File: src/rtl/comb_pkg.sv
// Shared defaults for the comb filter family (combfilter and inverse_comb).
package comb_pkg;

  localparam int WIDTH_DEFAULT = 4;
  localparam int DELAY_DEFAULT = 4;

  // Counter width able to hold the values 0..max_val.
  function automatic int count_width(input int max_val);
    return (max_val < 2) ? 1 : $clog2(max_val + 1);
  endfunction

endpackage

File: src/rtl/comb_delay_line.sv
// DELAY-deep shift register of recovered samples; exposes only the oldest tap.
module comb_delay_line
  import comb_pkg::*;
#(
  parameter int WIDTH = WIDTH_DEFAULT,
  parameter int DELAY = DELAY_DEFAULT
) (
  input  logic             clk_i,
  input  logic             clr_n_i,
  input  logic             shift_en_i,
  input  logic [WIDTH-1:0] data_i,
  output logic [WIDTH-1:0] oldest_o
);

  logic [WIDTH-1:0] taps_q [DELAY];

  // Tap 0 is the newest entry and tap DELAY-1 the oldest.
  always_ff @(posedge clk_i) begin
    if (!clr_n_i) begin
      for (int i = 0; i < DELAY; i++) taps_q[i] <= '0;
    end else if (shift_en_i) begin
      taps_q[0] <= data_i;
      for (int i = 1; i < DELAY; i++) taps_q[i] <= taps_q[i-1];
    end
  end

  assign oldest_o = taps_q[DELAY-1];

endmodule

File: src/rtl/inverse_comb.sv
// Inverse of a feedforward comb: x[n] = y[n] - x[n-DELAY] mod 2^WIDTH, 1-cycle latency.
// Optional INVERSE_COMB_PRIMED_EN adds primed_o, high once DELAY samples were accepted.
module inverse_comb
  import comb_pkg::*;
#(
  parameter int WIDTH = WIDTH_DEFAULT,
  parameter int DELAY = DELAY_DEFAULT
) (
  input  logic             CLK_i,
  input  logic             RST_N_i,
  input  logic             valid_i,
  input  logic [WIDTH-1:0] data_in,
  output logic             valid_o,
`ifdef INVERSE_COMB_PRIMED_EN
  output logic [WIDTH-1:0] data_out,
  output logic             primed_o
`else
  output logic [WIDTH-1:0] data_out
`endif
);

  logic [WIDTH-1:0] oldest;
  logic [WIDTH-1:0] data_d;
  logic [WIDTH-1:0] data_q;
  logic             valid_q;

  // Wrapping subtraction: no extra bits, no saturation.
  assign data_d = data_in - oldest;

  comb_delay_line #(
    .WIDTH (WIDTH),
    .DELAY (DELAY)
  ) u_delay_line (
    .clk_i      (CLK_i),
    .clr_n_i    (RST_N_i),
    .shift_en_i (valid_i),
    .data_i     (data_d),
    .oldest_o   (oldest)
  );

  always_ff @(posedge CLK_i) begin
    if (!RST_N_i) begin
      data_q  <= '0;
      valid_q <= 1'b0;
    end else begin
      valid_q <= valid_i;
      if (valid_i) data_q <= data_d;
    end
  end

  assign data_out = data_q;
  assign valid_o  = valid_q;

`ifdef INVERSE_COMB_PRIMED_EN
  localparam int CW = count_width(DELAY);

  logic [CW-1:0] fill_q;
  logic          primed_q;

  // Counter saturates at DELAY; primed latches on the edge taking the DELAY-th sample.
  always_ff @(posedge CLK_i) begin
    if (!RST_N_i) begin
      fill_q   <= '0;
      primed_q <= 1'b0;
    end else if (valid_i) begin
      if (fill_q != CW'(DELAY)) fill_q <= fill_q + CW'(1);
      if (fill_q == CW'(DELAY - 1)) primed_q <= 1'b1;
    end
  end

  assign primed_o = primed_q;
`endif

endmodule

File: config.mk
export PLATFORM = asap7
export DESIGN_NAME = inverse_comb
export DESIGN_NICKNAME = d
export VERILOG_FILES = /design/src/rtl/comb_pkg.sv /design/src/rtl/comb_delay_line.sv /design/src/rtl/inverse_comb.sv
export SDC_FILE = /design/constraint.sdc
export NUM_CORES = 1
export LEC_CHECK = 0
export BUFFER_PORTS_ARGS = -buffer_cell BUFx2_ASAP7_75t_R
export CAP_MARGIN = 15
export CORE_MARGIN = 1
export CORE_UTILIZATION = 40
export CORNER = TC
export CTS_CLUSTER_SIZE = 10
export DETAILED_ROUTE_END_ITERATION = 10
export MAX_ROUTING_LAYER = M5
export PLACE_DENSITY = 0.73
export SETUP_SLACK_MARGIN = 20.0
export SLEW_MARGIN = 20
export SYNTH_ARGS = -nofsm -noshare
export SYNTH_HDL_FRONTEND = slang
export SYNTH_HIERARCHICAL = 1
export SYNTH_MINIMUM_KEEP_SIZE = 0
export SYNTH_SLANG_ARGS = --single-unit
File: constraint.sdc
# times in ps, capacitances in fF
create_clock -name CLK_i -period 224 [get_ports CLK_i]
set_input_delay 22.4 -clock CLK_i [delete_from_list [all_inputs] [get_ports CLK_i]]
set_output_delay 22.4 -clock CLK_i [all_outputs]
set_load 1 [all_outputs]
# Yosys cells after proc, flatten, opt, wreduce, memory -nomap -nowiden
# Memories as Yosys holds them, arrays and structs flattened.
# Index checks and enable logic that the tools add are counted.
[totals]
ff_bits = 5
ram_bits = 16
inputBits = 7
output_inout_bits = 5
wordCells = 16
mem_count = 1
[op_classes]
addsub = 1
n_mux = 8
bitwise = 4
[memory_table]
columns = ["memory", "words", "width", "read_ports", "rd_clocked_by_memory_dff", "write_ports", "line_no", "source"]
rows = [
  ["u_delay_line.taps_q", 4, 4, 4, 0, 4, "comb_delay_line.sv:15", "logic [WIDTH-1:0] taps_q [DELAY];"],
]
[op_table]
columns = ["operator", "n"]
rows = [
  ["$mux W4", 4],
  ["$mux W1", 4],
  ["$or A1 B1 Y1", 4],
  ["$sub A4 B4 Y4", 1],
]

# Longest topological paths before layout
# Gate-level depths: netlist of the first run.
[depth]
ltp_word = 4
ltp_mapped = 7
ltp_nobuf = 7

# Hierarchy
# The synthesis of the first run kept the hierarchy.
[by_module_without_submodules]
columns = ["module", "n_inst", "cells_each", "area_each_um2", "seq_area_each_um2"]
rows = [
  ["comb_delay_line", 1, 68, 9.185, 4.666],
  ["inverse_comb", 1, 39, 4.841, 1.458],
]

# Worst setup path before layout of the first run
# No wires, ideal clock.
[synth_timing]
kind = "reg2reg"
from = "memory u_delay_line/taps_q[3][0] (netlist bit)"
to = "memory u_delay_line/taps_q[0][2] (netlist bit)"
setup_time_ps = 17.7
arrival_ps = 209.8
t_required_ps = 206.3
setup_slack_ps = -3.5
path_stages_with_launch = 8
n_path_buf = 0
period_less_slack_ps = 227.5
cell_sequence = "DFFHQNx1 INVx1 NAND2x1 FAx1 XNOR2x2 XNOR2x2 AND2x2 OA21x2"
[synth_rtl]
columns = ["item", "line_no"]
rows = [
  ["start, declared", "comb_delay_line.sv:15"],
]

==> flow_summary.toml, run 1 <==
[sta]
timing.final.ws_setup_ps = -3.053
slew_violations = 0
rsz0062_at_grt = "yes"
tightest_slew_ps = 75.95
setup_viol = 2
clock.fmax_mhz = 4404
slew_headroom_pct = 76.27
skew_ps = 3.446
min_period_ps = 227.1
fin_crit_sh_pct = 101.4
hold_viol_final = 0

[cts]
clk_pin_slew_ps = 35
cts_htree_levels = 1
cts_sinks = 21
tritoncts = "done"
cts-buffers-inserted = 3
clock_path_buffers = 2
ctsRootBufferMaster = "BUFx2"
clk_latency_ps = 46

[critical_path]
required_ps = 263
crit_path_max_fanout = 3
crit_path_end_kind = "flip-flop"
cp.arrival_ps = 267
r2r_slack_ps = -3
critPathKind = "reg2reg"
cp-start-kind = "flip-flop"

[detailed_routing]
ant_nets = 0
wl_m3_um = 91
drt-initial-drc-count = 29
drt_pass1_iterations = 2
routedWlPerCell_um = 1.218
route.detailed.drc = 0
avgViaCountPerCell = 5.164
wl_m4_um = 17
dr_total_vias = 852
wl_m2_um = 86
totalWireLength_um = 201

[flow_run]
maxCapViolCount = 0

[synthesis]
yosys-top-cells-count = "INVx1, DFFHQNx1, OA211x2"
yosys.cell_count.top_type = "INVx1"
synth_cell_type_count = 18
avgSynthCellArea_um2 = 0.1311
yosysTopAreaCell = "DFFHQNx1"
syn_area_um2 = 14.03
netlist_top_cells_area = "DFFHQNx1, OA211x2, NAND2x1, INVx1, AND2x2"
synth_cells = 107
ys_ff_latch = 21
syn_nets = 115
synth_top_area_share_pct = 43.66
async_flop_share_pct = 0
ys.flop_type = "DFFHQNx1"
seq_area_frac_synth_pct = 43.66
synth_warnings = 33

[global_routing]
grt_max_degree = 22
first_global_vias = 844
grt_usage_pct = 6.000
grt_overflow_total = 0
grt_pass1_wl_um = 359

[run_status]
violations = "setup timing"
status = "finished with violations"

[die]
dieHeight_um = 7.921
die_area_um2 = 62.74
core_region_area_um2 = 33.37
initial_core_util_pct = 42.03
ioPinCount = 12
die_w_um = 7.921
row_count = 21

[place]
dp.cells = 160
place.gp.congestion = 0.5141
port_buffers = 11
dpl.hpwl_um = 150

[layout]
antenna_cells = 0
register_area_um2 = 6.124
fin_util_pct = 49.50
multi_input_area_um2 = 6.503
n_fill_cell = 176
syn2layout_area_growth_pct = 17.77
drive_gt1_share_pct = 50.41
stdcell_count = 165
final_nets = 132

[power]
power.total_mw = 0.2224
power_density_nw_per_um2 = 13460
vdd_drop_max_v = 0.007565
leakage_nw = 12.90

[min_path]
worstHoldPathType = "in2reg"
metal layers:
| layer | vias to the layer above | global-route usage (%) | share of wire, % |
|---|---|---|---|
| M1 | 367 | - | - |
| M2 | 448 | 10.34 | 43 |
| M3 | 31 | 8.774 | 45 |
| M4 | 6 | 1.860 | 8.5 |
| M5 | 0 | 1.571 | 2.5 |
| M6 | 0 | - | 0 |
| M7 | - | - | 0 |
through the flow:
step | hold WS, ps | worst slack, ps | TNS, ps | cell area, um2
floorplan | 28.45 | -1.147 | -1.147 | 14.04
global placement | 72.16 | -5.088 | -5.088 | 16.04
detailed placement | 73.28 | -10.56 | -11.13 | 16.04
CTS | 15.31 | -5.291 | -6.247 | 16.50
global route | 15.32 | -8.526 | -15.97 | 16.52
finish | 16.47 | -3.053 | -4.296 | 16.52
worst paths after layout:
kind | end | from | cells past startpoint
setup / recovery | u_delay_line/taps_q[0][2] | u_delay_line/taps_q[3][0] | 7
hold / removal | u_delay_line/taps_q[0][3] | RST_N_i | 2
setup reg to reg | u_delay_line/taps_q[0][2] | u_delay_line/taps_q[3][0] | 7
hold reg to reg | data_out[1] | data_out[1] | 2
cells in the final DEF (no fill, tap or decap), drive strengths merged:
cell and count:
DFFHQN 21, OA211 17, NAND2 16, OR2 1, AND3 1, FA 1, INV 23, AND2 6
OA21 5, XOR2 3, AO211 1, NOR2 4, NAND3 1, BUF 20, XNOR2 2, OR3 1
power breakdown:
group | internal (mW) | switching (mW) | total [mW]
combinational | 0.0260 | 0.0207 | 0.0466
clock | 0.0183 | 0.0329 | 0.0512
sequential | 0.120 | 0.00493 | 0.125
total | 0.164 | 0.0585 | 0.222
kinds of logic after synthesis:
family	Yosys count	share of synthesized area [%]
and+or+nand+nor	30	19.33
adders and majority gates	1	1.455
xor gates and xnor gates	5	5.717
buffers and inverters	27	10.40
DFF	21	43.66
AOI/OAI and AO/OA	23	19.44
timing repair:
action,4_1_cts,5_1_grt
setup endpoints to repair,5,6
pin swaps,4,6
resized for setup,3,1
setup buffers,1,0
hold buffers,0,0
gates cloned,0,0
state kept, by name (all words and copies together), names as in the netlist:
| signal | cells |
|---|---|
| data_out | 4 |
| valid_o | 1 |
| u_delay_line/taps_q | 16 |
area by class of cell:
| class | count | share of cell area [%] |
|---|---|---|
| multi-input cells | 59 | 39.36 |
| flip-flops and latches | 21 | 37.07 |
| inverters | 23 | 6.531 |
| well taps | 42 | 7.414 |
| clock buffers | 4 | 1.765 |
| repair buffers | 16 | 7.855 |
critical path, cell delays in order (launching register included):
cell      delay, ps
DFFHQNx1         59
INVx2            17
NAND2x2          11
FAx1             23
XNOR2x2          41
XNOR2x2          29
AND2x2           19
OA21x2           21
Power figures use the tool's default switching activity.
==> run 2, diff against run 1 <==
--- a/config.mk
+++ b/config.mk
@@ -5,15 +5,15 @@
 export SDC_FILE = /design/constraint.sdc
 export NUM_CORES = 1
 export LEC_CHECK = 0
-export BUFFER_PORTS_ARGS = -buffer_cell BUFx2_ASAP7_75t_R
+export BUFFER_PORTS_ARGS = -buffer_cell BUFx4_ASAP7_75t_R
 export CAP_MARGIN = 15
-export CORE_MARGIN = 1
+export CORE_MARGIN = 0.5
 export CORE_UTILIZATION = 40
 export CORNER = TC
 export CTS_CLUSTER_SIZE = 10
 export DETAILED_ROUTE_END_ITERATION = 10
 export MAX_ROUTING_LAYER = M5
-export PLACE_DENSITY = 0.73
+export PLACE_DENSITY = 0.71
 export SETUP_SLACK_MARGIN = 20.0
 export SLEW_MARGIN = 20
 export SYNTH_ARGS = -nofsm -noshare
==> constraint.sdc (replaced) <==
# times in ps, capacitances in fF
create_clock -name CLK_i -period 220 [get_ports CLK_i]
set_input_delay 22 -clock CLK_i [delete_from_list [all_inputs] [get_ports CLK_i]]
set_output_delay 22 -clock CLK_i [all_outputs]
set_load 1 [all_outputs]
==> run 2 against run 1 <==
  * The run still ends with setup timing unresolved
  * Clock-buffer cell count unchanged
  * Clock power increased by 35%
  * Register-to-register slack worse by 7 ps
  * First-iteration DRC count decreased by 21%
==> flow_summary.toml, run 2 (synthesis gave the netlist of run 1 again) <==
[cts]
clk_pin_slew_ps = 39
cts-buffers-inserted = 3
ctsHoldBuffers = 0
cts_htree_levels = 1
ctsRootBufferMaster = "BUFx2"
clock_path_buffers = 2
clk_latency_ps = 48
cts_sinks = 21
tritoncts = "done"
postCtsSetupRepairBufs = 0

[sta]
final.setup.tns_ps = -12.80
clock.fmax_mhz = 4345
skew_ps = 4.498
worst_hold_slack_ps = 9.553
tightest_slew_ps = 44.63
slew_violations = 0
timing.final.ws_setup_ps = -10.17
setup_viol = 2
min_period_ps = 230.2
slew_headroom_pct = 86.05
hold_viol_final = 0
rsz0062_at_grt = "yes"
fin_crit_sh_pct = 104.6

[place]
port_buffers = 11
dp.cells = 161
dpl.hpwl_um = 132.2
dp_slack_ps = -15.41
place.gp.congestion = 0.4888

[detailed_routing]
ant_nets = 0
wl_m2_um = 90
route.detailed.drc = 0
routedWlPerCell_um = 1.145
dr_total_vias = 820
wl_m3_um = 87
wl_m4_um = 7
avgViaCountPerCell = 4.970
drt-initial-drc-count = 23
drt_pass1_iterations = 2
totalWireLength_um = 189

[layout]
syn2layout_area_growth_pct = 21.00
stdcell_count = 165
final_nets = 132
regMostFlops = "u_delay_line/taps_q"
largest_register_ffs = 16
n_fill_cell = 185
mostFrequentLayoutCells = "DFFHQNx1, INVx1, OA211x2"
antenna_cells = 0
drive_gt1_share_pct = 50.41
layout_commonest_cell = "DFFHQNx1"

[critical_path]
crit_path_max_fanout = 4
crit_path_end_kind = "flip-flop"
critPathKind = "reg2reg"
cp-start-kind = "flip-flop"
required_ps = 262
cp.arrival_ps = 272

[die]
die_area_um2 = 47.90
initial_core_util_pct = 42.42
row_count = 21
ioPinCount = 12
die_w_um = 6.921
core_region_area_um2 = 33.07
dieHeight_um = 6.921

[flow_run]
maxCapViolCount = 0

[global_routing]
grt_pass1_wl_um = 361
first_global_vias = 868
grt_max_degree = 24
grt_overflow_total = 0
grt_usage_pct = 7.582

[run_status]
violations = "setup timing"
status = "finished with violations"

[min_path]
worstHoldPathType = "in2reg"

[power]
power.total_mw = 0.2456
power_density_nw_per_um2 = 14470
leakage_nw = 13.81
vdd_drop_max_v = 0.007470
## run 2: cell count changes in the layout (fill, tap and decap cells not counted)
cell / change
BUFx10: +1
BUFx2: -12
BUFx4: +11
## run 2: cell type report
class	instances	area, um2	area share (%)
clock buffer	4	0.4228	2.491
inverter	23	1.079	6.357
multi-input combinational	59	6.503	38.32
sequential	21	6.124	36.08
tap	42	1.225	7.217
timing repair buffer	16	1.618	9.536
## run 2: report_power, final
group / total, mW / internal [mW] / switching, mW
Clock: 0.0690 / 0.0331 / 0.0358
Sequential: 0.127 / 0.122 / 0.00496
Combinational: 0.0499 / 0.0290 / 0.0210
## run 2: repair_timing
| item | in CTS | in global routing |
|---|---|---|
| resized for setup | 3 | 1 |
| endpoints found under the setup margin | 6 | 6 |
| pin swaps | 6 | 2 |
## run 2: critical path, cell delays in order (launching register included)
cell and delay, ps:
DFFHQNx1 59, INVx2 15, INVx2 11, FAx1 27
XNOR2x2 41, XNOR2x2 29, AND2x2 19, OA21x2 20
## run 2: per-layer routing
layer	track usage (%)	vias up	share of wire (%)
M7	-	-	0
M4	2.168	6	3.7
M5	2.068	0	1.6
M6	-	0	0
M3	10.75	18	46
M1	-	367	-
M2	13.68	429	48
## run 2: final timing paths
path	start	end	slack, ps	cells after the start
worst min-delay path	RST_N_i	u_delay_line/taps_q[0][2]	10	2
worst max register to register	u_delay_line/taps_q[3][1]	u_delay_line/taps_q[0][2]	-10	7
worst min register to register	data_out[1]	data_out[1]	75	2
worst max-delay path	u_delay_line/taps_q[3][1]	u_delay_line/taps_q[0][2]	-10	7
## run 2: through the flow
step	cell area [um2]	util (%)
2_1_floorplan	14.04	-
3_3_place_gp	16.45	49.74
3_5_place_dp	16.45	49.74
4_1_cts	16.91	51.15
5_1_grt	16.97	51.32
6_report	16.97	51.32
==> run 3, diff against run 2 <==
--- a/config.mk
+++ b/config.mk
@@ -5,6 +5,7 @@
 export SDC_FILE = /design/constraint.sdc
 export NUM_CORES = 1
 export LEC_CHECK = 0
+export ABC_AREA = 1
 export BUFFER_PORTS_ARGS = -buffer_cell BUFx4_ASAP7_75t_R
 export CAP_MARGIN = 15
 export CORE_MARGIN = 0.5
@@ -13,7 +14,7 @@
 export CTS_CLUSTER_SIZE = 10
 export DETAILED_ROUTE_END_ITERATION = 10
 export MAX_ROUTING_LAYER = M5
-export PLACE_DENSITY = 0.71
+export PLACE_DENSITY = 0.7
 export SETUP_SLACK_MARGIN = 20.0
 export SLEW_MARGIN = 20
 export SYNTH_ARGS = -nofsm -noshare
==> run 3 against run 2 <==
  * The run now ends clean
  * Sequential share of layout area shrank 6.8 points
  * Sequential cell count is the same
  * Worst setup slack gained 21 ps
  * Clock-buffer cell count is the same
  * Power grew 3.0%
  * Synthesized area grew 28%
  * Global-route usage shrank 0.82 points
  * Sequential power shrank 7%
  * Largest power group unchanged
==> flow_summary.toml, run 3 <==
[run_status]
status = "finished clean"

[synthesis]
synth_cell_type_count = 21
yosys.cell_count.top_type = "NAND3x1"
async_flop_share_pct = 0
synth_top_area_share_pct = 33.98
seq_area_frac_synth_pct = 33.98
syn_nets = 140
syn_area_um2 = 18.02
ys_ff_latch = 21
synth_warnings = 33
avgSynthCellArea_um2 = 0.1365
yosys-top-cells-count = "NAND3x1, INVx1, DFFHQNx1"
ys.flop_type = "DFFHQNx1"
synth_cells = 132
yosysTopAreaCell = "DFFHQNx1"
netlist_top_cells_area = "DFFHQNx1, NAND3x1, NAND2x1, INVx1, BUFx12f"

[cts]
clk_latency_ps = 49
cts-buffers-inserted = 3
clock_path_buffers = 2
clk_pin_slew_ps = 41
cts_sinks = 21
ctsHoldBuffers = 0
cts_htree_levels = 1
tritoncts = "done"
ctsRootBufferMaster = "BUFx2"

[critical_path]
crit_path_end_kind = "flip-flop"
cp-start-kind = "flip-flop"
critPathKind = "reg2reg"
cp.arrival_ps = 249
required_ps = 260
crit_path_max_fanout = 2

[power]
switchingPower_mw = 0.06175
power_density_nw_per_um2 = 12100
leakage_nw = 16.80
p_sw_share_pct = 24.42
p_clk_share_pct = 38.1
power.internal_mw = 0.1911
power.total_mw = 0.2529
p_comb_share_pct = 15.1
vdd_drop_max_v = 0.003535
seqPwrFrac_pct = 46.7

[sta]
fin_crit_sh_pct = 95.08
worst_hold_slack_ps = 7.536
tightest_slew_ps = 73.38
min_period_ps = 209.2
slew_headroom_pct = 77.07
final.setup.tns_ps = 0
rsz0062_at_grt = "yes"
setup_viol = 0
hold_viol_final = 0
skew_ps = 5.741
slew_violations = 0
clock.fmax_mhz = 4781

[detailed_routing]
dr_total_vias = 984
routedWlPerCell_um = 1.133
avgViaCountPerCell = 5.020
drt-initial-drc-count = 25
drt_pass1_iterations = 2
ant_nets = 0
totalWireLength_um = 222
route.detailed.drc = 0

[global_routing]
use_m2_pct = 11.28
grt_overflow_total = 0
first_global_vias = 956
m3_usage_pct = 10.30
grt_pass1_wl_um = 388
m4_usage_pct = 1.713
grt_usage_pct = 6.758
grt_max_degree = 24
top_usage_layer = "M2"

[layout]
layout_commonest_cell = "NAND3x1"
n_fill_cell = 205
final_nets = 157
antenna_cells = 0
drive_gt1_share_pct = 27.70
syn2layout_area_growth_pct = 15.94
largest_register_ffs = 16
regMostFlops = "u_delay_line/taps_q"
mostFrequentLayoutCells = "NAND3x1, INVx1, DFFHQNx1"

[place]
port_buffers = 11
dpl.hpwl_um = 166.7
place.gp.congestion = 0.5577

[die]
die_area_um2 = 59.47
dieHeight_um = 7.712
row_count = 24
ioPinCount = 12
die_w_um = 7.712
initial_core_util_pct = 41.87
core_region_area_um2 = 43.04

[flow_run]
maxCapViolCount = 0

[min_path]
worstHoldPathType = "in2reg"
-- run 3: changes by cell type after synthesis, sizes merged --
cell,previous run,this run
OA21,5,4
NAND2,16,18
AOI21,0,3
XOR2,3,2
AND2,6,2
BUF,4,7
OR3,1,0
AO21,0,2
AO211,1,0
AND3,1,0
NAND3,1,32
OA211,17,0
INV,23,33
-- run 3: layout make-up --
type / count / area [um2] / share of cell area, %
clock buffers: 4 / 0.6561 / 3.140
inverters: 33 / 1.662 / 7.955
multi-input cells: 71 / 9.171 / 43.89
flip-flops and latches: 21 / 6.124 / 29.31
well taps: 48 / 1.400 / 6.699
repair buffers: 19 / 1.881 / 9.002
-- run 3: worst paths after layout --
path / startpoint / to / slack (ps) / cells after the start
max: u_delay_line/taps_q[3][0] / u_delay_line/taps_q[0][1] / 11 / 8
max reg2reg: u_delay_line/taps_q[3][0] / u_delay_line/taps_q[0][1] / 11 / 8
min: valid_i / data_out[2] / 8 / 2
min reg2reg: u_delay_line/taps_q[3][2] / u_delay_line/taps_q[3][2] / 63 / 3
-- run 3: power by group through the flow --
stage	clock [mW]	sequential (mW)	combinational (mW)
floorplan	0	0.123	0.0319
global placement	0	0.123	0.0371
detailed placement	0	0.123	0.0374
CTS	0.0976	0.118	0.0385
global route	0.0996	0.118	0.0400
finish	0.0964	0.118	0.0383
-- run 3: layer usage --
layer	wire [um]	vias up	share of wire [%]
M1	-	424	-
M2	92	531	41
M3	110	20	50
M4	12	9	5.4
M5	6	0	2.7
M6	0	0	0
M7	0	-	0
-- run 3: stage by stage --
step                      util [%]  cell area, um2  worst slack, ps  std cells
final                        48.54           20.89            10.83        196
after detailed placement     46.17           19.87            5.222        188
after CTS                    48.51           20.88            5.703        196
after global placement       46.17           19.87            6.007        188
after global routing         48.54           20.89            2.742        196
after floorplan                  -           18.08            11.32        132
-- run 3: timing repair --
action,4_1_cts,5_1_grt
pin swaps,8,1
setup buffers,4,0
gates resized for setup,0,1
setup endpoints to repair,4,6
-- run 3: cell families (layout without fill, tap and decap cells) --
kind of cell	Yosys count	in the layout	synth area share, %
buf+inv	40	56	15.13
simple gates	57	57	40.94
compound gates	9	9	5.178
flops	21	21	33.98
xor+xnor	4	4	3.641
fa+ha+maj	1	1	1.133
-- run 3: critical path, stage by stage (launching register included) --
cell      delay (ps)
DFFHQNx1          60
INVx2             13
INVx2              8
NOR2x1            12
INVx1             13
FAx1              48
INVx1             20
NAND3x1           14
NAND2x1           14
